This design was run with modified .lib files in place of the original ASAP7 PDK's. Gate delays, capacitances and power were changed (see the excerpt below), so these are not the results of the original ASAP7. The PDK's .lef, .gds and wire RC files are unchanged.

**config.mk**
```make
export PLATFORM = asap7
export DESIGN_NAME = reset_sequencer
export DESIGN_NICKNAME = d
export VERILOG_FILES = /design/src/rtl/reset_sequencer_pkg.sv /design/src/rtl/reset_sequencer_synchronizer.sv /design/src/rtl/reset_sequencer.sv
export SDC_FILE = /design/constraint.sdc
export NUM_CORES = 1
export LEC_CHECK = 0
export BUFFER_PORTS_ARGS = -buffer_cell BUFx2_ASAP7_75t_R
export CAP_MARGIN = 15
export CORE_ASPECT_RATIO = 0.75
export CORE_MARGIN = 1
export CORE_UTILIZATION = 40
export CORNER = TC
export CTS_CLUSTER_DIAMETER = 25
export DETAILED_ROUTE_END_ITERATION = 7
export GPL_TIMING_DRIVEN = 0
export PLACE_DENSITY_LB_ADDON = 0.12
export SYNTH_ARGS = -nofsm -noshare
export SYNTH_HDL_FRONTEND = slang
export SYNTH_SLANG_ARGS = --single-unit
export TC_NLDM_LIB_FILES = /design/modified/asap7sc7p5t_AO_RVT_TT_nldm_211120.lib /design/modified/asap7sc7p5t_INVBUF_RVT_TT_nldm_220122.lib /design/modified/asap7sc7p5t_OA_RVT_TT_nldm_211120.lib /design/modified/asap7sc7p5t_SIMPLE_RVT_TT_nldm_211120.lib /design/modified/asap7sc7p5t_SEQ_RVT_TT_nldm_220123.lib
```
**constraint.sdc**
```tcl
# times in ps, capacitances in fF
create_clock -name clk -period 170 [get_ports clk]
set_clock_uncertainty 5 [all_clocks]
set_input_delay 8.5 -clock clk [delete_from_list [all_inputs] [get_ports clk]]
set_output_delay 8.5 -clock clk [all_outputs]
set_load 2 [all_outputs]
```
**src/rtl/reset_sequencer_pkg.sv**
```systemverilog
// +----------------------------------------------------------------------+
// | reset_sequencer_pkg                                                  |
// | State encodings and width helpers shared by the reset sequencer.     |
// | Revision: 1.0                                                        |
// +----------------------------------------------------------------------+
`default_nettype none
`timescale 1ps/1ps

package reset_sequencer_pkg;

    typedef enum logic [1:0] {
        ASSERT  = 2'd0,
        HOLD    = 2'd1,
        RELEASE = 2'd2,
        DONE    = 2'd3
    } seq_state_e;

    // Counter must hold the larger of the hold and gap terminal counts.
    function automatic int cnt_width(input int hold_cycles, input int gap_cycles);
        int max_cycles;
        max_cycles = (hold_cycles > gap_cycles) ? hold_cycles : gap_cycles;
        return (max_cycles < 1) ? 1 : $clog2(max_cycles + 1);
    endfunction

    function automatic int idx_width(input int num_domains);
        return (num_domains < 2) ? 1 : $clog2(num_domains);
    endfunction

endpackage

`default_nettype wire

```
**src/rtl/reset_sequencer_synchronizer.sv**
```systemverilog
// +----------------------------------------------------------------------+
// | reset_synchronizer                                                   |
// | Async-assert / sync-release shift chain for an active-low reset.     |
// | Revision: 1.0                                                        |
// +----------------------------------------------------------------------+
`default_nettype none
`timescale 1ps/1ps

module reset_synchronizer #(
    parameter int STAGE_COUNT = 2
) (
    input  logic clk,
    input  logic rst_n,
    output logic sync_out
);

    logic [STAGE_COUNT-1:0] chain;

    always_ff @(posedge clk or negedge rst_n) begin
        if (!rst_n) begin
            chain <= '0;
        end else begin
            chain <= {chain[STAGE_COUNT-2:0], 1'b1};
        end
    end

    assign sync_out = chain[STAGE_COUNT-1];

endmodule

`default_nettype wire

```
**src/rtl/reset_sequencer.sv**
```systemverilog
// +----------------------------------------------------------------------+
// | reset_sequencer                                                      |
// | Synchronizes the board reset and releases NUM_DOMAINS resets in      |
// | order. Define RESET_SEQ_SW_RST_EN to add the sw_rst_req restart.     |
// | Revision: 1.0                                                        |
// +----------------------------------------------------------------------+
`default_nettype none
`timescale 1ps/1ps

module reset_sequencer
    import reset_sequencer_pkg::*;
#(
    parameter int STAGE_COUNT = 2,
    parameter int NUM_DOMAINS = 3,
    parameter int HOLD_CYCLES = 4,
    parameter int GAP_CYCLES  = 3
) (
    input  logic                   clk,
    input  logic                   reset,
`ifdef RESET_SEQ_SW_RST_EN
    input  logic                   sw_rst_req,
`endif
    output logic [NUM_DOMAINS-1:0] domain_reset,
    output logic                   seq_done
);

    localparam int CNT_W = cnt_width(HOLD_CYCLES, GAP_CYCLES);
    localparam int IDX_W = idx_width(NUM_DOMAINS);

    localparam logic [CNT_W-1:0] HOLD_LAST = CNT_W'((HOLD_CYCLES > 0) ? HOLD_CYCLES - 1 : 0);
    localparam logic [CNT_W-1:0] GAP_LAST  = CNT_W'(GAP_CYCLES - 1);
    localparam logic [CNT_W-1:0] CNT_MAX   = '1;
    localparam logic [IDX_W-1:0] LAST_IDX  = IDX_W'(NUM_DOMAINS - 1);
    localparam logic [IDX_W-1:0] IDX_ONE   = IDX_W'(1);

    logic sync_rel;
    logic restart;

    seq_state_e             state;
    seq_state_e             state_d;
    logic [CNT_W-1:0]       cnt;
    logic [CNT_W-1:0]       cnt_d;
    logic [CNT_W-1:0]       cnt_inc;
    logic [IDX_W-1:0]       idx;
    logic [IDX_W-1:0]       idx_d;
    logic [IDX_W-1:0]       rel_idx;
    logic                   rel_fire;
    logic [NUM_DOMAINS-1:0] domain_reset_d;
    logic                   seq_done_d;

    reset_synchronizer #(
        .STAGE_COUNT (STAGE_COUNT)
    ) u_sync (
        .clk      (clk),
        .rst_n    (reset),
        .sync_out (sync_rel)
    );

`ifdef RESET_SEQ_SW_RST_EN
    // A request is meaningless until the board reset has been synchronized.
    assign restart = sw_rst_req & sync_rel;
`else
    assign restart = 1'b0;
`endif

    assign cnt_inc = (cnt == CNT_MAX) ? cnt : cnt + CNT_W'(1);

    always_ff @(posedge clk or negedge reset) begin
        if (!reset) begin
            state        <= ASSERT;
            cnt          <= '0;
            idx          <= '0;
            domain_reset <= '0;
            seq_done     <= 1'b0;
        end else begin
            state        <= state_d;
            cnt          <= cnt_d;
            idx          <= idx_d;
            domain_reset <= domain_reset_d;
            seq_done     <= seq_done_d;
        end
    end

    always_comb begin
        state_d        = state;
        cnt_d          = cnt;
        idx_d          = idx;
        domain_reset_d = domain_reset;
        seq_done_d     = seq_done;
        rel_fire       = 1'b0;
        rel_idx        = '0;

        if (restart) begin
            state_d        = ASSERT;
            cnt_d          = '0;
            idx_d          = '0;
            domain_reset_d = '0;
            seq_done_d     = 1'b0;
        end else begin
            case (state)
                ASSERT: begin
                    if (sync_rel) begin
                        if (HOLD_CYCLES == 0) begin
                            rel_fire = 1'b1;
                        end else begin
                            state_d = HOLD;
                            cnt_d   = '0;
                        end
                    end
                end
                HOLD: begin
                    if (cnt >= HOLD_LAST) begin
                        rel_fire = 1'b1;
                    end else begin
                        cnt_d = cnt_inc;
                    end
                end
                RELEASE: begin
                    if (cnt >= GAP_LAST) begin
                        rel_fire = 1'b1;
                        rel_idx  = idx + IDX_ONE;
                    end else begin
                        cnt_d = cnt_inc;
                    end
                end
                DONE: begin
                    state_d = DONE;
                end
                default: begin
                    state_d = ASSERT;
                end
            endcase

            // Domains release lowest first, so the next release is a thermometer fill.
            if (rel_fire) begin
                domain_reset_d = NUM_DOMAINS'({domain_reset, 1'b1});
                cnt_d          = '0;
                idx_d          = rel_idx;
                if (rel_idx == LAST_IDX) begin
                    state_d    = DONE;
                    seq_done_d = 1'b1;
                end else begin
                    state_d    = RELEASE;
                end
            end
        end
    end

endmodule

`default_nettype wire
```
**asap7_excerpts/config.mk**
```make
# Some lines of asap7/config.mk
# The design's config.mk overrides what is set with ?=.
export DONT_USE_CELLS          = *x1p*_ASAP7* *xp*_ASAP7*
export DONT_USE_CELLS          += SDF* ICG*
export IO_PLACER_H             ?= M4
export IO_PLACER_V             ?= M5
export PLACE_DENSITY ?= 0.60
export MIN_ROUTING_LAYER       ?= M2
export MIN_CLK_ROUTING_LAYER   ?= M4
export MAX_ROUTING_LAYER       ?= M7
```
**asap7_excerpts/tech.lef**
```lef
# Some lines of asap7/lef/asap7_tech_1x_201209.lef
LAYER M2
  TYPE ROUTING ;
  DIRECTION HORIZONTAL ;
  WIDTH 0.018 ;
  PITCH 0.045 0.036 ;
END M2
LAYER M3
  TYPE ROUTING ;
  DIRECTION VERTICAL ;
  PITCH 0.036 ;
  WIDTH 0.018 ;
END M3
LAYER M4
  TYPE ROUTING ;
  DIRECTION HORIZONTAL ;
  PITCH 0.048 ;
  WIDTH 0.024 ;
END M4
LAYER M5
  TYPE ROUTING ;
  DIRECTION VERTICAL ;
  PITCH 0.048 ;
  WIDTH 0.024 ;
END M5
LAYER M6
  TYPE ROUTING ;
  DIRECTION HORIZONTAL ;
  PITCH 0.064 ;
  WIDTH 0.032 ;
END M6
LAYER M7
  TYPE ROUTING ;
  DIRECTION VERTICAL ;
  PITCH 0.064 ;
  WIDTH 0.032 ;
  TYPE ROUTING ;
  DIRECTION VERTICAL ;
END M7
# Some lines of asap7/lef/asap7sc7p5t_28_R_1x_220121a.lef
SITE asap7sc7p5t
  CLASS CORE ;
  SIZE 0.054 BY 0.270 ;
END asap7sc7p5t
```
**asap7_excerpts/setRC.tcl**
```tcl
# Some lines of asap7/setRC.tcl
# Resistance in kohm and capacitance in fF, per um of wire. Final timing uses extracted values instead.
set_layer_rc -layer M2 -resistance 4.62311E-02 -capacitance 1.84542E-01
set_layer_rc -layer M3 -resistance 3.63251E-02 -capacitance 1.53955E-01
set_layer_rc -layer M4 -resistance 2.03083E-02 -capacitance 1.89434E-01
set_layer_rc -layer M5 -resistance 1.93005E-02 -capacitance 1.71593E-01
set_layer_rc -layer M6 -resistance 1.18619E-02 -capacitance 1.76146E-01
set_layer_rc -layer M7 -resistance 1.25311E-02 -capacitance 1.47030E-01
set_wire_rc -signal -resistance 3.23151E-02 -capacitance 1.73323E-01
set_wire_rc -clock -resistance 5.13971E-02 -capacitance 1.44549E-01
```
**asap7_excerpts/modified/cells.lib**
```liberty
/* modified .lib: these are not the original PDK's values */
/* An excerpt, not the whole library; the values are the modified ones that the flow read. Cells:
   for some kinds of gate, the type with the most total area after synthesis of the first run. Some
   cells of the worst setup path after synthesis of the first run are included. Delay tables are
   given for some arcs of that path, cut to the rows and columns near its slews and loads. Of an
   arc's conditions, only those that set its delay on the path are kept. Further tables are
   examples, with their first few index points only. All files have the units and conditions of the
   first. Everything else is left out. */
/* /design/modified/asap7sc7p5t_AO_RVT_TT_nldm_211120.lib (modified) */
library (asap7sc7p5t_AO_RVT_TT_nldm_211120) {
  delay_model : table_lookup;
  capacitive_load_unit (1,ff);
  leakage_power_unit : "1pW";
  time_unit : "1ps";
  voltage_unit : "1V";
  input_threshold_pct_fall : 50;
  input_threshold_pct_rise : 50;
  nom_voltage : 0.7;
  output_threshold_pct_fall : 50;
  output_threshold_pct_rise : 50;
  slew_lower_threshold_pct_fall : 10;
  slew_lower_threshold_pct_rise : 10;
  slew_upper_threshold_pct_fall : 90;
  slew_upper_threshold_pct_rise : 90;
  lu_table_template (delay_template_7x7_x1) {
    variable_1 : input_net_transition;
    variable_2 : total_output_net_capacitance;
  }
  power_lut_template (power_template_7x7_x1) {
    variable_1 : input_transition_time;
    variable_2 : total_output_net_capacitance;
  }
  cell (AO21x1_ASAP7_75t_R) {
    area : 0.08748;
    leakage_power () {
      value : 139.533;
    }
    pin (Y) {
      direction : output;
      function : "(A1 * A2) + (B)";
      internal_power () {
        related_pin : "B";
        when : "(!A1 * !A2)";
        rise_power (power_template_7x7_x1) {
          index_1 ("5, 10");
          index_2 ("0.72, 1.44, 2.88");
          values ( \
            "0.111179, 0.115639, 0.11929", \
            "0.106603, 0.110811, 0.114596" \
          );
        }
      }
    }
    pin (A1) {
      direction : input;
      capacitance : 0.44482;
    }
    pin (A2) {
      direction : input;
      capacitance : 0.456016;
    }
    pin (B) {
      direction : input;
      capacitance : 0.45659;
    }
  }
  cell (AO21x2_ASAP7_75t_R) {
    area : 0.10206;
    pin (Y) {
      direction : output;
      function : "(A1 * A2) + (B)";
      timing () {
        related_pin : "B";
        timing_sense : positive_unate;
        timing_type : combinational;
        when : "(!A1 * A2)";
        cell_fall (delay_template_7x7_x1) {
          index_1 ("5, 10");
          index_2 ("1.44, 2.88");
          values ( \
            "14.207, 16.1581", \
            "14.9125, 16.8629" \
          );
        }
      }
    }
    pin (A1) {
      direction : input;
      capacitance : 0.445071;
    }
    pin (A2) {
      direction : input;
      capacitance : 0.45744;
    }
    pin (B) {
      direction : input;
      capacitance : 0.457957;
    }
  }
}
/* /design/modified/asap7sc7p5t_INVBUF_RVT_TT_nldm_220122.lib (modified) */
library (asap7sc7p5t_INVBUF_RVT_TT_nldm_211120) {
  lu_table_template (delay_template_7x7_x1) {
    variable_1 : input_net_transition;
    variable_2 : total_output_net_capacitance;
  }
  power_lut_template (power_template_7x7_x1) {
    variable_1 : input_transition_time;
    variable_2 : total_output_net_capacitance;
  }
  cell (BUFx4f_ASAP7_75t_R) {
    area : 0.11664;
    leakage_power () {
      value : 327.422;
    }
    pin (Y) {
      direction : output;
      function : "A";
      timing () {
        related_pin : "A";
        timing_sense : positive_unate;
        timing_type : combinational;
        cell_fall (delay_template_7x7_x1) {
          index_1 ("10, 20, 40");
          index_2 ("2.88, 5.76");
          values ( \
            "16.6567, 19.1772", \
            "19.7293, 22.3091", \
            "25.0675, 27.7636" \
          );
        }
      }
    }
    pin (A) {
      direction : input;
      capacitance : 0.84352;
    }
  }
  cell (INVx1_ASAP7_75t_R) {
    area : 0.04374;
    leakage_power () {
      value : 104.364;
    }
    pin (Y) {
      direction : output;
      function : "!A";
      timing () {
        related_pin : "A";
        timing_sense : negative_unate;
        timing_type : combinational;
        cell_rise (delay_template_7x7_x1) {
          index_1 ("5, 10");
          index_2 ("0.72, 1.44, 2.88");
          values ( \
            "4.69686, 6.69205, 10.5913", \
            "5.91556, 7.89881, 11.7728" \
          );
        }
      }
      internal_power () {
        related_pin : "A";
        rise_power (power_template_7x7_x1) {
          index_1 ("5, 10");
          index_2 ("0.72, 1.44");
          values ( \
            "0.212758, 0.218325", \
            "0.203415, 0.208667" \
          );
        }
      }
    }
    pin (A) {
      direction : input;
      capacitance : 0.471145;
    }
  }
}
/* /design/modified/asap7sc7p5t_OA_RVT_TT_nldm_211120.lib (modified) */
library (asap7sc7p5t_OA_RVT_TT_nldm_211120) {
  lu_table_template (delay_template_7x7_x1) {
    variable_1 : input_net_transition;
    variable_2 : total_output_net_capacitance;
  }
  cell (OA211x2_ASAP7_75t_R) {
    area : 0.11664;
    pin (Y) {
      direction : output;
      function : "(A1 * B * C) + (A2 * B * C)";
      timing () {
        related_pin : "B";
        timing_sense : positive_unate;
        timing_type : combinational;
        when : "(A1 * A2 * C)";
        cell_fall (delay_template_7x7_x1) {
          index_1 ("10, 20");
          index_2 ("1.44, 2.88");
          values ( \
            "26.1531, 29.0235", \
            "28.4964, 31.3529" \
          );
        }
      }
    }
    pin (A1) {
      direction : input;
      capacitance : 0.458806;
    }
    pin (A2) {
      direction : input;
      capacitance : 0.485894;
    }
    pin (B) {
      direction : input;
      capacitance : 0.370183;
    }
    pin (C) {
      direction : input;
      capacitance : 0.380187;
    }
  }
  cell (OA21x2_ASAP7_75t_R) {
    area : 0.10206;
    leakage_power () {
      value : 343.196;
    }
    pin (Y) {
      direction : output;
      function : "(A1 * B) + (A2 * B)";
    }
    pin (A1) {
      direction : input;
      capacitance : 0.521403;
    }
    pin (A2) {
      direction : input;
      capacitance : 0.549798;
    }
    pin (B) {
      direction : input;
      capacitance : 0.538295;
    }
  }
}
/* /design/modified/asap7sc7p5t_SIMPLE_RVT_TT_nldm_211120.lib (modified) */
library (asap7sc7p5t_SIMPLE_RVT_TT_nldm_211120) {
  lu_table_template (delay_template_7x7_x1) {
    variable_1 : input_net_transition;
    variable_2 : total_output_net_capacitance;
  }
  cell (AND3x1_ASAP7_75t_R) {
    area : 0.08748;
    leakage_power () {
      value : 214.619;
    }
    pin (Y) {
      direction : output;
      function : "(A * B * C)";
      timing () {
        related_pin : "A";
        timing_sense : positive_unate;
        timing_type : combinational;
        cell_rise (delay_template_7x7_x1) {
          index_1 ("5, 10");
          index_2 ("0.72, 1.44, 2.88");
          values ( \
            "17.7416, 20.8053, 26.0449", \
            "18.7912, 21.8932, 27.0726" \
          );
        }
      }
    }
    pin (A) {
      direction : input;
      capacitance : 0.454111;
    }
    pin (B) {
      direction : input;
      capacitance : 0.425822;
    }
    pin (C) {
      direction : input;
      capacitance : 0.425263;
    }
  }
  cell (NAND2x1_ASAP7_75t_R) {
    area : 0.08748;
    leakage_power () {
      value : 187.033;
    }
    pin (Y) {
      direction : output;
      function : "(!A) + (!B)";
      timing () {
        related_pin : "A";
        timing_sense : negative_unate;
        timing_type : combinational;
        cell_rise (delay_template_7x7_x1) {
          index_1 ("5, 10, 20");
          index_2 ("0.72, 1.44, 2.88");
          values ( \
            "8.09414, 10.4062, 14.9158", \
            "9.43215, 11.8201, 16.3146", \
            "12.2855, 14.6285, 19.1787" \
          );
        }
      }
    }
    pin (A) {
      direction : input;
      capacitance : 0.92087;
    }
    pin (B) {
      direction : input;
      capacitance : 0.921008;
    }
  }
  cell (NOR2x1_ASAP7_75t_R) {
    area : 0.08748;
    leakage_power () {
      value : 192.027;
    }
    pin (Y) {
      direction : output;
      function : "(!A * !B)";
      timing () {
        related_pin : "A";
        timing_sense : negative_unate;
        timing_type : combinational;
        cell_rise (delay_template_7x7_x1) {
          index_1 ("5, 10");
          index_2 ("0.72, 1.44, 2.88");
          values ( \
            "5.98252, 7.79102, 11.3538", \
            "6.95173, 8.77451, 12.3558" \
          );
        }
      }
    }
    pin (A) {
      direction : input;
      capacitance : 0.991346;
    }
    pin (B) {
      direction : input;
      capacitance : 1.00701;
    }
  }
  cell (OR3x1_ASAP7_75t_R) {
    area : 0.08748;
    leakage_power () {
      value : 125.459;
    }
    pin (Y) {
      direction : output;
      function : "(A) + (B) + (C)";
      timing () {
        related_pin : "A";
        timing_sense : positive_unate;
        timing_type : combinational;
        cell_fall (delay_template_7x7_x1) {
          index_1 ("5, 10, 20");
          index_2 ("0.72, 1.44, 2.88, 5.76");
          values ( \
            "23.6861, 26.9932, 32.4579, 41.9116", \
            "24.6428, 27.9508, 33.3981, 42.8757", \
            "27.2834, 30.5835, 36.0242, 45.5085" \
          );
        }
      }
    }
    pin (A) {
      direction : input;
      capacitance : 0.561934;
    }
    pin (B) {
      direction : input;
      capacitance : 0.525409;
    }
    pin (C) {
      direction : input;
      capacitance : 0.525681;
    }
  }
  cell (TIEHIx1_ASAP7_75t_R) {
    area : 0.04374;
    leakage_power () {
      value : 1.29771;
    }
    pin (H) {
      direction : output;
      function : "1";
    }
  }
}
/* /design/modified/asap7sc7p5t_SEQ_RVT_TT_nldm_220123.lib (modified) */
library (asap7sc7p5t_SEQ_RVT_TT_nldm_220123) {
  lu_table_template (delay_template_7x7) {
    variable_1 : input_net_transition;
    variable_2 : total_output_net_capacitance;
  }
  power_lut_template (passive_power_template_7x1) {
    variable_1 : input_transition_time;
  }
  cell (DFFASRHQNx1_ASAP7_75t_R) {
    area : 0.37908;
    leakage_power () {
      value : 441.489;
    }
    pin (QN) {
      direction : output;
      function : "IQN";
      timing () {
        related_pin : "CLK";
        timing_sense : non_unate;
        timing_type : rising_edge;
        cell_fall (delay_template_7x7) {
          index_1 ("5, 10, 20");
          index_2 ("0.72, 1.44, 2.88");
          values ( \
            "38.7141, 43.0184, 49.7399", \
            "39.9806, 44.2948, 51.0196", \
            "42.465, 46.7805, 53.5066" \
          );
        }
      }
    }
    pin (CLK) {
      direction : input;
      capacitance : 0.337916;
      internal_power () {
        when : "(!D * !RESETN * !SETN * !QN)";
        rise_power (passive_power_template_7x1) {
          index_1 ("5, 10, 20");
          values ( \
            "0.395181, 0.39088, 0.383657" \
          );
        }
      }
    }
    pin (D) {
      direction : input;
      capacitance : 0.410026;
    }
    pin (RESETN) {
      direction : input;
      capacitance : 0.540047;
    }
    pin (SETN) {
      direction : input;
      capacitance : 0.787999;
    }
    ff (IQN,IQNN) {
      clear : "!SETN";
      clocked_on : "CLK";
      next_state : "!D";
      preset : "!RESETN";
    }
  }
}
```
# results with the modified .lib
# Yosys cells after proc, flatten, opt, wreduce, memory -nomap -nowiden
# Index checks and enable logic that the tools add are counted.
[op_classes]
addsub = 2
mul = 0
n_div = 0
order_cmp = 2
n_eq_ne = 8
n_shift = 0
mux = 15
bitwise = 0
reduce_logical = 6
[op_table]
columns = ["operator", "n"]
rows = [
  ["$mux 3", 5],
  ["$pmux 3 s3", 1],
  ["$mux 2", 4],
  ["$eq 2x2->1 const B", 3],
  ["$ge 3x2->1 const B", 2],
  ["$ne 3x3->1 const B", 2],
  ["$pmux 2 s2", 1],
  ["$reduce_and 2->1", 2],
  ["$reduce_and 4->1", 1],
  ["$reduce_bool 4->1", 1],
  ["$add 3x1->3 const B", 1],
  ["$eq 3x3->1 const B", 1],
  ["$mux 1", 3],
  ["$ne 3x2->1 const B", 1],
  ["$reduce_bool 3->1", 1],
  ["$add 2x1->2 const B", 1],
  ["$eq 2x1->1 const B", 1],
  ["$logic_not 2->1", 1],
  ["$pmux 1 s2", 1],
]
[word_totals]
regBits = 13
latchBits = 0
ram_bits = 0
mem_bits_ro = 0
inputBits = 2
output_inout_bits = 4
word_cells = 39
memories = 0

# Depth between registers and ports, before layout
# Gate-level depths: netlist of the first run.
[depth]
ltp_word = 6
depth_mapped = 5
mapped_depth_nobuf = 4

# Hierarchy
# A second synthesis of the first run with hierarchy kept.
[hier_totals]
cells_unflattened = 67
hier_area_um2 = 9.302
[modules_own_cells]
columns = ["mod", "instances", "cells_per_inst", "area_each_um2", "seq_area_each_um2"]
rows = [
  ["reset_sequencer", 1, 62, 8.354, 3.791],
  ["reset_synchronizer", 1, 5, 0.948, 0.758],
]

# Worst setup path after synthesis of the first run
# OpenSTA, ideal clock, no wires.
[synth_timing]
kind = "register -> register"
start = "register state[0]"
end = "register state[0]"
setup_ps = 5.3
arrival_time_ps = 131.8
t_required_ps = 159.7
slack_ps = 27.8
path_stages_with_launch = 5
path_buffers = 1
period_less_slack_ps = 142.2
path_cell_list = "DFFASRHQNx1 > BUFx4f > OR3x1 > OA211x2 > AO21x2"
[synth_via]
elab_chain_len = 5
elab_cells_between_ends = 13
classes_between = "eq/ne (5); mux (5); reduce/logical (3)"
[synth_rtl]
columns = ["item", "line", "source"]
rows = [
  ["start: declaration", "reset_sequencer.sv:39", "seq_state_e state;"],
  ["start signal: assignment", "reset_sequencer.sv:76", "state <= state_d;"],
  ["$eq 2x2->1", "reset_sequencer.sv:100", "case (state)"],
  ["$mux 2", "reset_sequencer.sv:100", ""],
  ["$eq 2x2->1", "reset_sequencer.sv:139", "if (rel_idx == LAST_IDX) begin"],
  ["$mux 1", "reset_sequencer.sv:139", ""],
  ["$mux 2", "reset_sequencer.sv:135", "if (rel_fire) begin"],
]
# Parallel ways exist; a longest one is shown, timed or not.
# A chain may end at the register's enable or synchronous reset.

# Worst setup path in the final report of the first run
# Same ends and word-level chain as after synthesis.

# The excerpt's cells in the synthesized netlist of the first run
[synth_cells_by_type]
columns = ["lib_cell", "n", "area_um2"]
rows = [
  ["DFFASRHQNx1", 12, 4.549],
  ["AO21x1", 6, 0.525],
  ["INVx1", 11, 0.481],
  ["AND3x1", 5, 0.437],
  ["OA21x2", 4, 0.408],
  ["NOR2x1", 4, 0.350],
  ["OA211x2", 3, 0.350],
  ["BUFx4f", 2, 0.233],
  ["NAND2x1", 2, 0.175],
  ["OR3x1", 2, 0.175],
  ["AO21x2", 1, 0.102],
  ["TIEHIx1", 1, 0.044],
  ["other types (7)", 9, 0.991],
  ["total", 62, 8.821],
]

# Worst setup path after synthesis of the first run, arc by arc
# OpenSTA, ideal clock, no wires.
[synth_launch]
kind = "register -> register"
launch_clock_arrival_ps = 0.0
[synth_path_arcs]
columns = ["lib_cell", "pins", "edge_in_out", "in_slew_ps", "output_load_fF", "cell_delay_ps", "t_out_ps"]
rows = [
  ["DFFASRHQNx1", "CLK to QN", "rise to fall", 0.0, 1.30, 40.9, 40.9],
  ["BUFx4f", "A to Y", "fall to fall", 19.6, 5.57, 22.0, 62.9],
  ["OR3x1", "A to Y", "fall to fall", 12.1, 1.74, 29.6, 92.5],
  ["OA211x2", "B to Y", "fall to fall", 17.5, 0.46, 26.0, 118.5],
  ["AO21x2", "B to Y", "fall to fall", 8.7, 0.41, 13.3, 131.8],
]
[synth_capture]
arrival_time_ps = 131.8
t_required_ps = 159.7
slack_ps = 27.8

# results with the modified .lib
==> impl_results.md, run 1 <==
- Crit-path cells: BUFx4f -> OR3x1 -> OA211x2 -> AO21x2
- Final WL: 135 um
- Via-per-instance ratio: 5.425
- Post-Syn Area: a little under 9 um^2
- Tmin final: 147.4 ps
- Proportion of netlist area held by the largest area contributor: 51.57%
- CTS tree: built
- Antenna violation net count after detailed routing: 0
- Clk sinks: 12
- Fin Setup TNS: 0 ps
- Worst EP arrival: 173 ps
- Final Core Density: approximately 54%
- Final worst path period share: between 80% and 90%
- Via count: 613
- Wire per inst: 1.195 um
- Xor-xnor portion of the synthesized cell area: 0%
- Count of different cell masters after synthesis: 19
- First-pass GRT wire length: 240 um
- Area Overhead vs Synth: 24.30%
- # DRC: 0
- Vias in the first global route: 557
- DRT M2 WL: 59 um
- Post-synthesis compound-gate area fraction: 22.98%
- PD cells: 44450 nW/um^2
- Top post-synthesis cells by area: DFFASRHQNx1 52%, AO21x1 6.0%, INVx1 5.5%
- Total die area: 45.03 um^2
- Final nets: 89
- Final slew viol count: 0
- RSZ-0062 raised after global routing: false
- Num CTS Buffers: 3
- Critical path class: reg2reg
- Sequential-to-total area share from yosys stat: 51.57%
- Post-synthesis adder-cell area fraction: 0%
- CTS Buffer Depth: 2
- Max capacitance violation total: 0
- Fmax achieved: between 6 and 7 GHz
- Total grt overflow: 0
- Syn_area_per_cell: around 0.14 um^2
- First drt pass iteration count: 2
- Yosys warns: 1
- Hold_ws: 11.41 ps
- Hold crit path type: in2async
- Post-DP HPWL: 97.30 um
- Largest area contributor in the netlist: DFFASRHQNx1
- Status: complete, no violations
- Initial Utilization: 43.65%
- Share of cells above drive strength 1: 28.24%
- Chip height: 6.067 um
- CTS clk-pin slew, worst paths: between 15 and 20 ps
- Main combinational cell family by area after synthesis: compound AO/OA/AOI/OAI gates
- Startpoint types: register
- IO buf count: 5
- CP Data Required Time: 196 ps
- Core Area: 20.21 um^2
- Die X: 7.422 um
- Simple logic cell fraction of the synthesized area: 16.03%
- Worst VDD drop: 12590 uV
- Worst relative slew slack: 87.99%
- Root Buffer: BUFx2
- H-tree Lvls: 1
- Mapped Cells: 62
- Post-CTS Setup Bufs: 0
- Tot GR Track Use: under 10%
- CP endpoint kind: register
- Tot Pwr: 487.4 uW
- M3 WL: 62 um
- Worst Tran Pin Value: 38.43 ps
- Crit-path slowest cell: DFFASRHQNx1
- CP Max Fanout: 10
- Rows: 14
- P_leak: 0.01125 uW
- Gpl congestion: 0.4699
- Largest net degree at the start of global routing: 13
- Final hold violation count: 0
- Clock Latency Late Sink: ~33 ps
- DRT iter0 DRCs: 28
- Post-Place Cells: ~110
- Max stage delay on crit path: 45 ps
- Fill cells: 120
- I/O Pins: 6
- ANT cells: 0
- M4 WL post-DR: 10 um
- Final setup vio count: 0
- Synth Register Bits: 12
- Fin cells: between 100 and 150
## worst paths after layout
| path | cells after the start | from | slack, ps | to |
|---|---|---|---|---|
| worst max-delay path | 4 | state[0] | 23 | state[0] |
| worst min-delay path | 4 | reset | 11 | domain_reset[1] |
| worst max register to register | 4 | state[0] | 23 | state[0] |
| worst min register to register | 1 | u_sync.chain[0] | 27 | u_sync.chain[1] |
| max in group asynchronous | 4 | reset | 136 | idx[1] |
| min in group clk | 1 | u_sync.chain[0] | 27 | u_sync.chain[1] |
## Yosys cell counts
cell type,count
AO32x1,1
AO21x2,1
AND4x1,1
AO21x1,6
DFFASRHQNx1,12
AOI21x1,2
TIEHIx1,1
BUFx2,1
NAND2x1,2
NOR2x1,4
AND3x1,5
AOI211x1,1
OAI21x1,1
INVx1,11
OA211x2,3
AND2x2,2
BUFx4f,2
OR3x1,2
OA21x2,4
## sequential cells by signal, summed over array words and instances, names as in the netlist
name and cells:
state 2, idx 2, seq_done 1, domain_reset 3
u_sync.chain 2, cnt 2
## worst max-delay path, delay by kind of cell, from the launching register on
kind | cells | cell delay, ps
AO/OA/AOI/OAI | 2 | 40
buffers and inverters | 1 | 23
flip-flops | 1 | 45
AND/OR/NAND/NOR | 1 | 31
## logic make-up (layout without fill, tap and decap cells)
logic type / after synthesis / count (layout)
other cells: 1 / 13
flops: 12 / 12
compound gates: 19 / 19
simple gates: 16 / 16
buf+inv: 14 / 25
## cells in the final DEF, fill, tap and decap left out
| master | n |
|---|---|
| TIEHIx1 | 13 |
| BUFx2 | 12 |
| DFFASRHQNx1 | 12 |
| INVx1 | 11 |
| AO21x1 | 6 |
| AND3x1 | 5 |
| NOR2x1 | 4 |
| OA21x2 | 4 |
| OA211x2 | 3 |
| BUFx4f | 2 |
| OR3x1 | 2 |
| AND2x2 | 2 |
| AOI21x1 | 2 |
| NAND2x1 | 2 |
| AO32x1 | 1 |
| AND4x1 | 1 |
| OAI21x1 | 1 |
| AOI211x1 | 1 |
| AO21x2 | 1 |
## per-stage QoR
step	area, um^2	setup WS (ps)
after floorplan	9.346	27.84
after global placement	10.53	21.88
after detailed placement	10.53	22.82
after CTS	10.96	22.30
after global routing	10.96	19.40
final	10.96	22.57
## final cells by class
cell class	instances	area, um^2	area share [%]
tie cells	13	0.5686	5.186
flip-flops and latches	12	4.549	41.49
well taps	28	0.8165	7.447
plain buffers	3	0.3062	2.793
inverters	11	0.4811	4.388
multi-input cells	35	3.441	31.38
clock buffers	3	0.2187	1.995
repair buffers	8	0.5832	5.319
## metal layers
metal / global-route usage (%) / part of all wire [%]
M2: 9.508 / 44
M3: 7.601 / 46
M4: 2.411 / 7.4
M5: 0.9872 / 2.2
M6: 0 / 0
M7: 0 / 0
## power breakdown
group,switching [uW],leakage (uW),internal (uW),total (uW)
Clock,20.4,0.000246,32.0,52.4
Combinational,91.6,0.00758,135,227
Sequential,21.1,0.00342,187,208
## timing repair
action | 4_1_cts | 5_1_grt
endpoints found under the hold margin | 12 | 0
gates resized for setup | 0 | 0
hold buffers | 3 | 0
Power figures use the tool's default switching activity.
==> run 2, diff against run 1 <==
--- a/config.mk
+++ b/config.mk
@@ -7,12 +7,11 @@
 export LEC_CHECK = 0
 export BUFFER_PORTS_ARGS = -buffer_cell BUFx2_ASAP7_75t_R
 export CAP_MARGIN = 15
-export CORE_ASPECT_RATIO = 0.75
-export CORE_MARGIN = 1
-export CORE_UTILIZATION = 40
+export CORE_AREA = 1 1 5.1 5.3
 export CORNER = TC
 export CTS_CLUSTER_DIAMETER = 25
 export DETAILED_ROUTE_END_ITERATION = 7
+export DIE_AREA = 0 0 6.1 6.3
 export GPL_TIMING_DRIVEN = 0
 export PLACE_DENSITY_LB_ADDON = 0.12
 export SYNTH_ARGS = -nofsm -noshare
==> constraint.sdc (replaced) <==
# times in ps, capacitances in fF
create_clock -name clk -period 170 [get_ports clk]
set_clock_uncertainty 5 [all_clocks]
set_input_delay 8.5 -clock clk [delete_from_list [all_inputs] [get_ports clk]]
set_output_delay 8.5 -clock clk [all_outputs]
set_load 1 [all_outputs]
# results with the modified .lib
==> run 2 against run 1 <==
  * Flip-flop and latch count unchanged
  * Count of clock-buffer cells in the layout unchanged
  * Global-route usage up 0.40 points
  * Critical path type unchanged
  * Critical endpoint is now domain_reset[1]
  * Largest power group unchanged
==> impl_results.md, run 2 (same netlist as run 1, synthesis figures left out) <==
- Status: complete, no violations
- Grt M4 use: 2.523% (+0.11 points)
- Worst setup margin: 21.15 ps (-1.426 ps)
- Crit-path cells: BUFx2 -> INVx1 -> AND2x2 -> OA211x2 -> AOI21x1
- Fill cells: 78 (-35%)
- Post-DP HPWL: 92.90 um (-4.5%)
- Die X: 6.100 um (-18%)
- H-tree Lvls: 1 (unchanged)
- Fin cells: 115 (+1.8%)
- ANT cells: 0 (unchanged)
- # DRC: 0 (unchanged)
- Total grt overflow: 0 (unchanged)
- R2R depth: 5 (+1)
- Placed inst area: 10.59 um^2 (+0.55%)
- P_leak: 0.01125 uW (unchanged)
- Crit path max-delay family: flip-flops
- Fmax achieved: 6.718 GHz (-0.96%)
- Startpoint types: register
- Largest register by flop count: domain_reset
- Area occupied by multi-input gates: 3.441 um^2 (unchanged)
- CP Data Required Time: 184 ps (-12 ps)
- DP Worst Slack: 22.40 ps (-0.4167 ps)
- Via count: 608 (-0.82%)
- Reg2reg start: state[1]
- Total die area: 38.43 um^2 (-15%)
- Final setup vio count: 0 (unchanged)
- Final slew viol count: 0 (unchanged)
- Max stage delay on crit path: 40 ps (-5 ps)
- First drt pass iteration count: 2 (unchanged)
- Vias in the first global route: 549 (-1.4%)
- Hold crit path type: in2async
- CTS Buffer Depth: 2 (unchanged)
- Number of buffers and inverters on the critical path: 2 (+1)
- GRT M2 Usage: 9.424% (-0.084 points)
- Initial Utilization: 53.78% (+10 points)
- Gpl congestion: 0.4802 (+2.2%)
- GRT M3 Usage: 7.974% (+0.37 points)
- Final hold violation count: 0 (unchanged)
- Crit path capture: domain_reset[1]
- CTS tree: built
- Final worst path period share: 87.56% (+0.84 points)
- Via-per-instance ratio: 5.287 (-2.5%)
- Tot GR Track Use: 4.597% (+0.40 points)
- Seq pwr share: 43.1% (+0.4 points)
- Switching power: 128.8 uW (-3.2%)
- Reg-to-reg slack, setup: 21 ps (about the same)
- Share of cells above drive strength 1: 28.24% (unchanged)
- Final nets: 89 (unchanged)
- Wire per inst: 1.130 um (-5.4%)
- Fin area: 11.02 um^2 (+0.53%)
- Combinational cell fraction of total power: 46.2% (-0.4 points)
- Crit-path slowest cell: DFFASRHQNx1
- Antenna violation net count after detailed routing: 0 (unchanged)
- CP Max Fanout: 8 (-2)
- Worst Tran Pin Value: 36.32 ps (-2.108 ps)
- Rows: 15 (+1)
- Max reg flops: 3 (unchanged)
- First-pass GRT wire length: 214 um (-11%)
- DRT iter0 DRCs: 11 (-61%)
- Largest net degree at the start of global routing: 13 (unchanged)
- CP Launch Point: state[1]
- I/O Pins: 6 (unchanged)
- Fin Setup TNS: 0 ps (unchanged)
- Num CTS Buffers: 3 (unchanged)
- Worst VDD drop: 13000 uV (+3.3%)
- Worst relative slew slack: 88.65% (+0.66 points)
- Root Buffer: BUFx2
- Clk sinks: 12 (unchanged)
- Commonest non-fill, non-tap cells in the layout: 13 x TIEHIx1, 12 x BUFx2, 12 x DFFASRHQNx1
- Area Overhead vs Synth: 24.96%
- Clk pwr share: 10.7% (about the same)
- Chip height: 6.300 um (+3.8%)
- RR Endpoint: domain_reset[1]
- Core Area: 16.40 um^2 (-19%)
- Hold_ws: 12.20 ps (+0.7817 ps)
- CP endpoint kind: register
- Sw Ratio: 26.68% (-0.62 points)
- Most common cell after layout, fill and taps aside: TIEHIx1
- PD cells: 43810 nW/um^2 (-1.4%)
- Tmin final: 148.9 ps (+1.426 ps)
- Clock Latency Late Sink: 32 ps (about the same)
- Critical path class: reg2reg
- Post-Place Cells: 109 (+1.9%)
- Worst EP arrival: 163 ps (-11 ps)
- Global route hottest layer: M2
- RSZ-0062 raised after global routing: false
- Max capacitance violation total: 0 (unchanged)
- Crit. path cell count: 5 (+1)
- CTS clk-pin slew, worst paths: 14 ps (-2 ps)
- Final WL: 130 um (-3.7%)
- IO buf count: 5 (unchanged)
- Register area: 4.549 um^2 (unchanged)
- Int Pwr: 354.0 uW (about the same)
run 2: area by class of cell:
| type | instances | share of cell area [%] |
|---|---|---|
| tie | 13 | 5.159 |
| tap | 30 | 7.936 |
| multi-input combinational | 35 | 31.22 |
| buffer | 3 | 2.778 |
| sequential | 12 | 41.27 |
| clock buffer | 3 | 1.984 |
| timing repair buffer | 8 | 5.291 |
| inverter | 11 | 4.365 |
run 2: worst reg2reg max path, stage by stage, from the launching register on:
cell         delay, ps
DFFASRHQNx1         40
BUFx2               24
INVx1               15
AND2x2              22
OA211x2             23
AOI21x1              7
run 2: layer usage:
layer	vias up	wire [um]
M4	13	9
M2	328	48
M7	-	0
M3	29	65
M6	0	0
M5	0	6
M1	238	-
run 2: power groups by stage:
stage | registers, uW | clock network [uW] | logic (uW)
global route | 210 | 55.4 | 230
floorplan | 208 | 0 | 190
finish | 208 | 51.8 | 223
detailed placement | 211 | 0 | 219
global placement | 210 | 0 | 219
CTS | 208 | 52.7 | 222
run 2: worst min-delay path by stage:
stage / start / to / depth (start not counted) / slack, ps
2_1_floorplan: reset / cnt[0] / 0 / -12
3_3_place_gp: reset / state[0] / 1 / 8
3_5_place_dp: reset / state[0] / 1 / 8
4_1_cts: reset / state[0] / 4 / 11
5_1_grt: reset / cnt[1] / 4 / 13
6_report: reset / state[0] / 4 / 12
run 2: through the flow:
stage                     total power (uW)  utilization, %
after floorplan                      397.8               -
after detailed placement             430.0           64.53
final                                482.8           67.20
after global routing                 494.8           67.20
after CTS                            482.8           67.20
after global placement               429.1           64.53
run 2: repair_timing:
action,CTS,global route
hold endpoints to repair,12,0
setup buffers,0,0
hold buffers,3,0
resized for setup,0,0
==> run 3, diff against run 2 <==
--- a/config.mk
+++ b/config.mk
@@ -7,14 +7,16 @@
 export LEC_CHECK = 0
 export BUFFER_PORTS_ARGS = -buffer_cell BUFx2_ASAP7_75t_R
 export CAP_MARGIN = 15
-export CORE_AREA = 1 1 5.1 5.3
+export CORE_MARGIN = 1
+export CORE_UTILIZATION = 56
 export CORNER = TC
 export CTS_CLUSTER_DIAMETER = 25
 export DETAILED_ROUTE_END_ITERATION = 7
-export DIE_AREA = 0 0 6.1 6.3
 export GPL_TIMING_DRIVEN = 0
 export PLACE_DENSITY_LB_ADDON = 0.12
 export SYNTH_ARGS = -nofsm -noshare
 export SYNTH_HDL_FRONTEND = slang
+export SYNTH_HIERARCHICAL = 1
+export SYNTH_MINIMUM_KEEP_SIZE = 0
 export SYNTH_SLANG_ARGS = --single-unit
 export TC_NLDM_LIB_FILES = /design/modified/asap7sc7p5t_AO_RVT_TT_nldm_211120.lib /design/modified/asap7sc7p5t_INVBUF_RVT_TT_nldm_220122.lib /design/modified/asap7sc7p5t_OA_RVT_TT_nldm_211120.lib /design/modified/asap7sc7p5t_SIMPLE_RVT_TT_nldm_211120.lib /design/modified/asap7sc7p5t_SEQ_RVT_TT_nldm_220123.lib
# results with the modified .lib
==> run 3 against run 2 <==
  * Clock power grew 71%
  * Utilization is 9.4 points higher
  * Synthesized cell count increased by 8.1%
==> impl_results.md, run 3 <==
- Status: complete, no violations
- I/O Pins: 6 (unchanged)
- CP Data Required Time: 186 ps (+2 ps)
- Worst relative slew slack: 87.94% (-0.71 points)
- Fmax achieved: 6.070 GHz (-9.6%)
- Final nets: 93 (+4.5%)
- Max stage delay on crit path: 48 ps (+8 ps)
- Antenna violation net count after detailed routing: 0 (unchanged)
- IO buf count: 5 (unchanged)
- Synth Register Bits: 12 (unchanged)
- Final setup vio count: 0 (unchanged)
- Fraction of registers with async set/reset: 100.0% (unchanged)
- Max capacitance violation total: 0 (unchanged)
- Worst VDD drop: 10940 uV (-16%)
- Final worst path period share: 96.91% (+9.3 points)
- Reg2reg start: state[1]
- Crit. path cell count: 5 (unchanged)
- Critical path class: reg2reg
- Most common cell after layout, fill and taps aside: TIEHIx1
- Crit path max-delay family: simple AND/OR/NAND/NOR gates
- DRT iter0 DRCs: 15 (+4)
- Hold-fix buffer count after cts: 3 (unchanged)
- Synth top cells by count: 12 x DFFASRHQNx1, 10 x INVx1, 8 x AND3x1
- Gpl congestion: 0.4921 (+2.5%)
- Via count: 632 (+3.9%)
- Total grt overflow: 0 (unchanged)
- Tot GR Track Use: 5.899% (+1.3 points)
- Core Area: 15.10 um^2 (-7.9%)
- Wire per inst: 1.246 um (+10%)
- RR Endpoint: domain_reset[1]
- Post-CTS Setup Bufs: 0 (unchanged)
- Post-DP HPWL: 100.2 um (+7.9%)
- Sequential-to-total area share from yosys stat: 48.90% (-2.7 points)
- Share of cells above drive strength 1: 32.22% (+4.0 points)
- Commonest non-fill, non-tap cells in the layout: 13 x TIEHIx1, 12 x DFFASRHQNx1, 11 x BUFx2
- RSZ-0062 raised after global routing: false
- Post-Place Cells: 111 (+1.8%)
- Worst Tran Pin Value: 38.58 ps (+2.257 ps)
- PD cells: 34510 nW/um^2 (-21%)
- Num CTS Buffers: 3 (unchanged)
- CP endpoint kind: register
- Rows: 14 (-1)
- Proportion of netlist area held by the largest area contributor: 48.90% (-2.7 points)
- R2R depth: 5 (unchanged)
- # DRC: 0 (unchanged)
- Fin Setup TNS: 0 ps (unchanged)
- Tot Pwr: 399.5 uW (-17%)
- Startpoint types: register
- First-pass GRT wire length: 261 um (+22%)
- CTS clk-pin slew, worst paths: 16 ps (+2 ps)
- CP Max Fanout: 10 (+2)
- CP Launch Point: state[1]
- Total die area: 36.91 um^2 (-4.0%)
- ANT cells: 0 (unchanged)
- Area Overhead vs Synth: 24.45%
- First drt pass iteration count: 2 (unchanged)
- Tmin final: 164.7 ps (+15.89 ps)
- Chip height: 6.075 um (-3.6%)
- P_leak: 0.01376 uW (+22%)
- Syn_area_per_cell: 0.1388 um^2 (-2.4%)
- Fill cells: 78 (unchanged)
- Clock Latency Late Sink: 33 ps (about the same)
- Top post-synthesis cells by area: DFFASRHQNx1 49%, AND3x1 7.5%, AO21x1 6.6%
- Most common cell in the netlist: DFFASRHQNx1
- Final slew viol count: 0 (unchanged)
- Fin cells: 118 (+2.6%)
- Hold crit path type: in2async
- Largest area contributor in the netlist: DFFASRHQNx1
- Yosys warns: 33 (+32)
- Crit-path slowest cell: OR4x2
- Number of buffers and inverters on the critical path: 2 (unchanged)
- Count of different cell masters after synthesis: 21 (+2)
- Worst EP arrival: 180 ps (+17 ps)
- Largest net degree at the start of global routing: 13 (unchanged)
- Max reg flops: 3 (unchanged)
- Mapped Cells: 67 (+8.1%)
- Largest register by flop count: domain_reset
- Post-Syn Area: 9.302 um^2 (+5.5%)
- Final WL: 147 um (+13%)
- Clk sinks: 12 (unchanged)
- Crit path capture: domain_reset[1]
- CTS tree: built
- Main flop type after synthesis: DFFASRHQNx1
- CTS Buffer Depth: 2 (unchanged)
- Die X: 6.075 um (-0.41%)
- Vias in the first global route: 588 (+7.1%)
- H-tree Lvls: 1 (unchanged)
- Via-per-instance ratio: 5.356 (+1.3%)
- Initial Utilization: 61.58% (+7.8 points)
- Root Buffer: BUFx2
- Post-CTS resize count: 0 (unchanged)
- Reg-to-reg slack, setup: 5 ps (-16 ps)
- Crit-path cells: BUFx6f -> INVx5 -> OR4x2 -> NAND2x2 -> OA21x2
- Final hold violation count: 0 (unchanged)
## run 3: cell types whose count changed after synthesis, sizes merged, moves of 3 or more
cell,previous run,this run
INV,11,14
OR3,2,6
NOR2,4,0
AND3,5,8
## run 3: area by class of cell
cell class | count | area, um^2 | area share [%]
inverter | 14 | 0.7436 | 6.423
tap | 28 | 0.8165 | 7.053
tie | 13 | 0.5686 | 4.912
sequential | 12 | 4.549 | 39.29
multi-input combinational | 35 | 3.397 | 29.35
timing repair buffer | 8 | 0.5832 | 5.038
buffer | 4 | 0.5249 | 4.534
clock buffer | 4 | 0.3937 | 3.401
## run 3: metal layers
metal,global-route usage [%],up-vias,wire (um)
M1,-,245,-
M2,12.49,337,54
M3,10.97,42,74
M5,3.155,0,6
M4,2.597,8,12
M6,0,0,0
M7,0,-,0
## run 3: metrics by stage
step                      worst slack, ps  hold WS (ps)  utilization, %  area (um^2)
after floorplan                     15.41        -12.16               -        9.783
after global placement              10.61         8.510           72.59        10.96
after detailed placement            9.922         8.977           72.59        10.96
after CTS                           6.129         10.66           76.64        11.58
after global routing                2.066         9.980           76.64        11.58
final                               5.251         11.04           76.64        11.58
## run 3: worst min path at each step
stage	startpoint	endpoint	slack, ps	cells past startpoint
after floorplan	reset	cnt[0]	-12	0
final	reset	domain_reset[1]	11	4
after global routing	reset	domain_reset[1]	10	4
after detailed placement	reset	domain_reset[0]	9	1
after global placement	reset	u_sync/chain[0]	9	1
after CTS	reset	domain_reset[1]	11	4
## run 3: worst register-to-register path, stage delays in order, from the launching register on
cell	delay, ps
DFFASRHQNx1	43
BUFx6f	19
INVx5	7
OR4x2	48
NAND2x2	15
OA21x2	16
## run 3: report_power, final
part	switching (uW)	total, uW	internal [uW]
registers	13.5	168	155
clock network	22.3	88.6	66.3
logic	49.5	143	93.1
## run 3: kinds of logic (layout without fill, tap and decap cells)
| logic type | after synthesis | in the layout | synth area share, % |
|---|---|---|---|
| AOI/OAI and AO/OA | 12 | 12 | 13.01 |
| other | 2 | 13 | 0.9404 |
| DFF | 12 | 12 | 48.90 |
| buffers and inverters | 18 | 30 | 13.64 |
| and+or+nand+nor | 22 | 22 | 21.79 |
| xor gates and xnor gates | 1 | 1 | 1.724 |
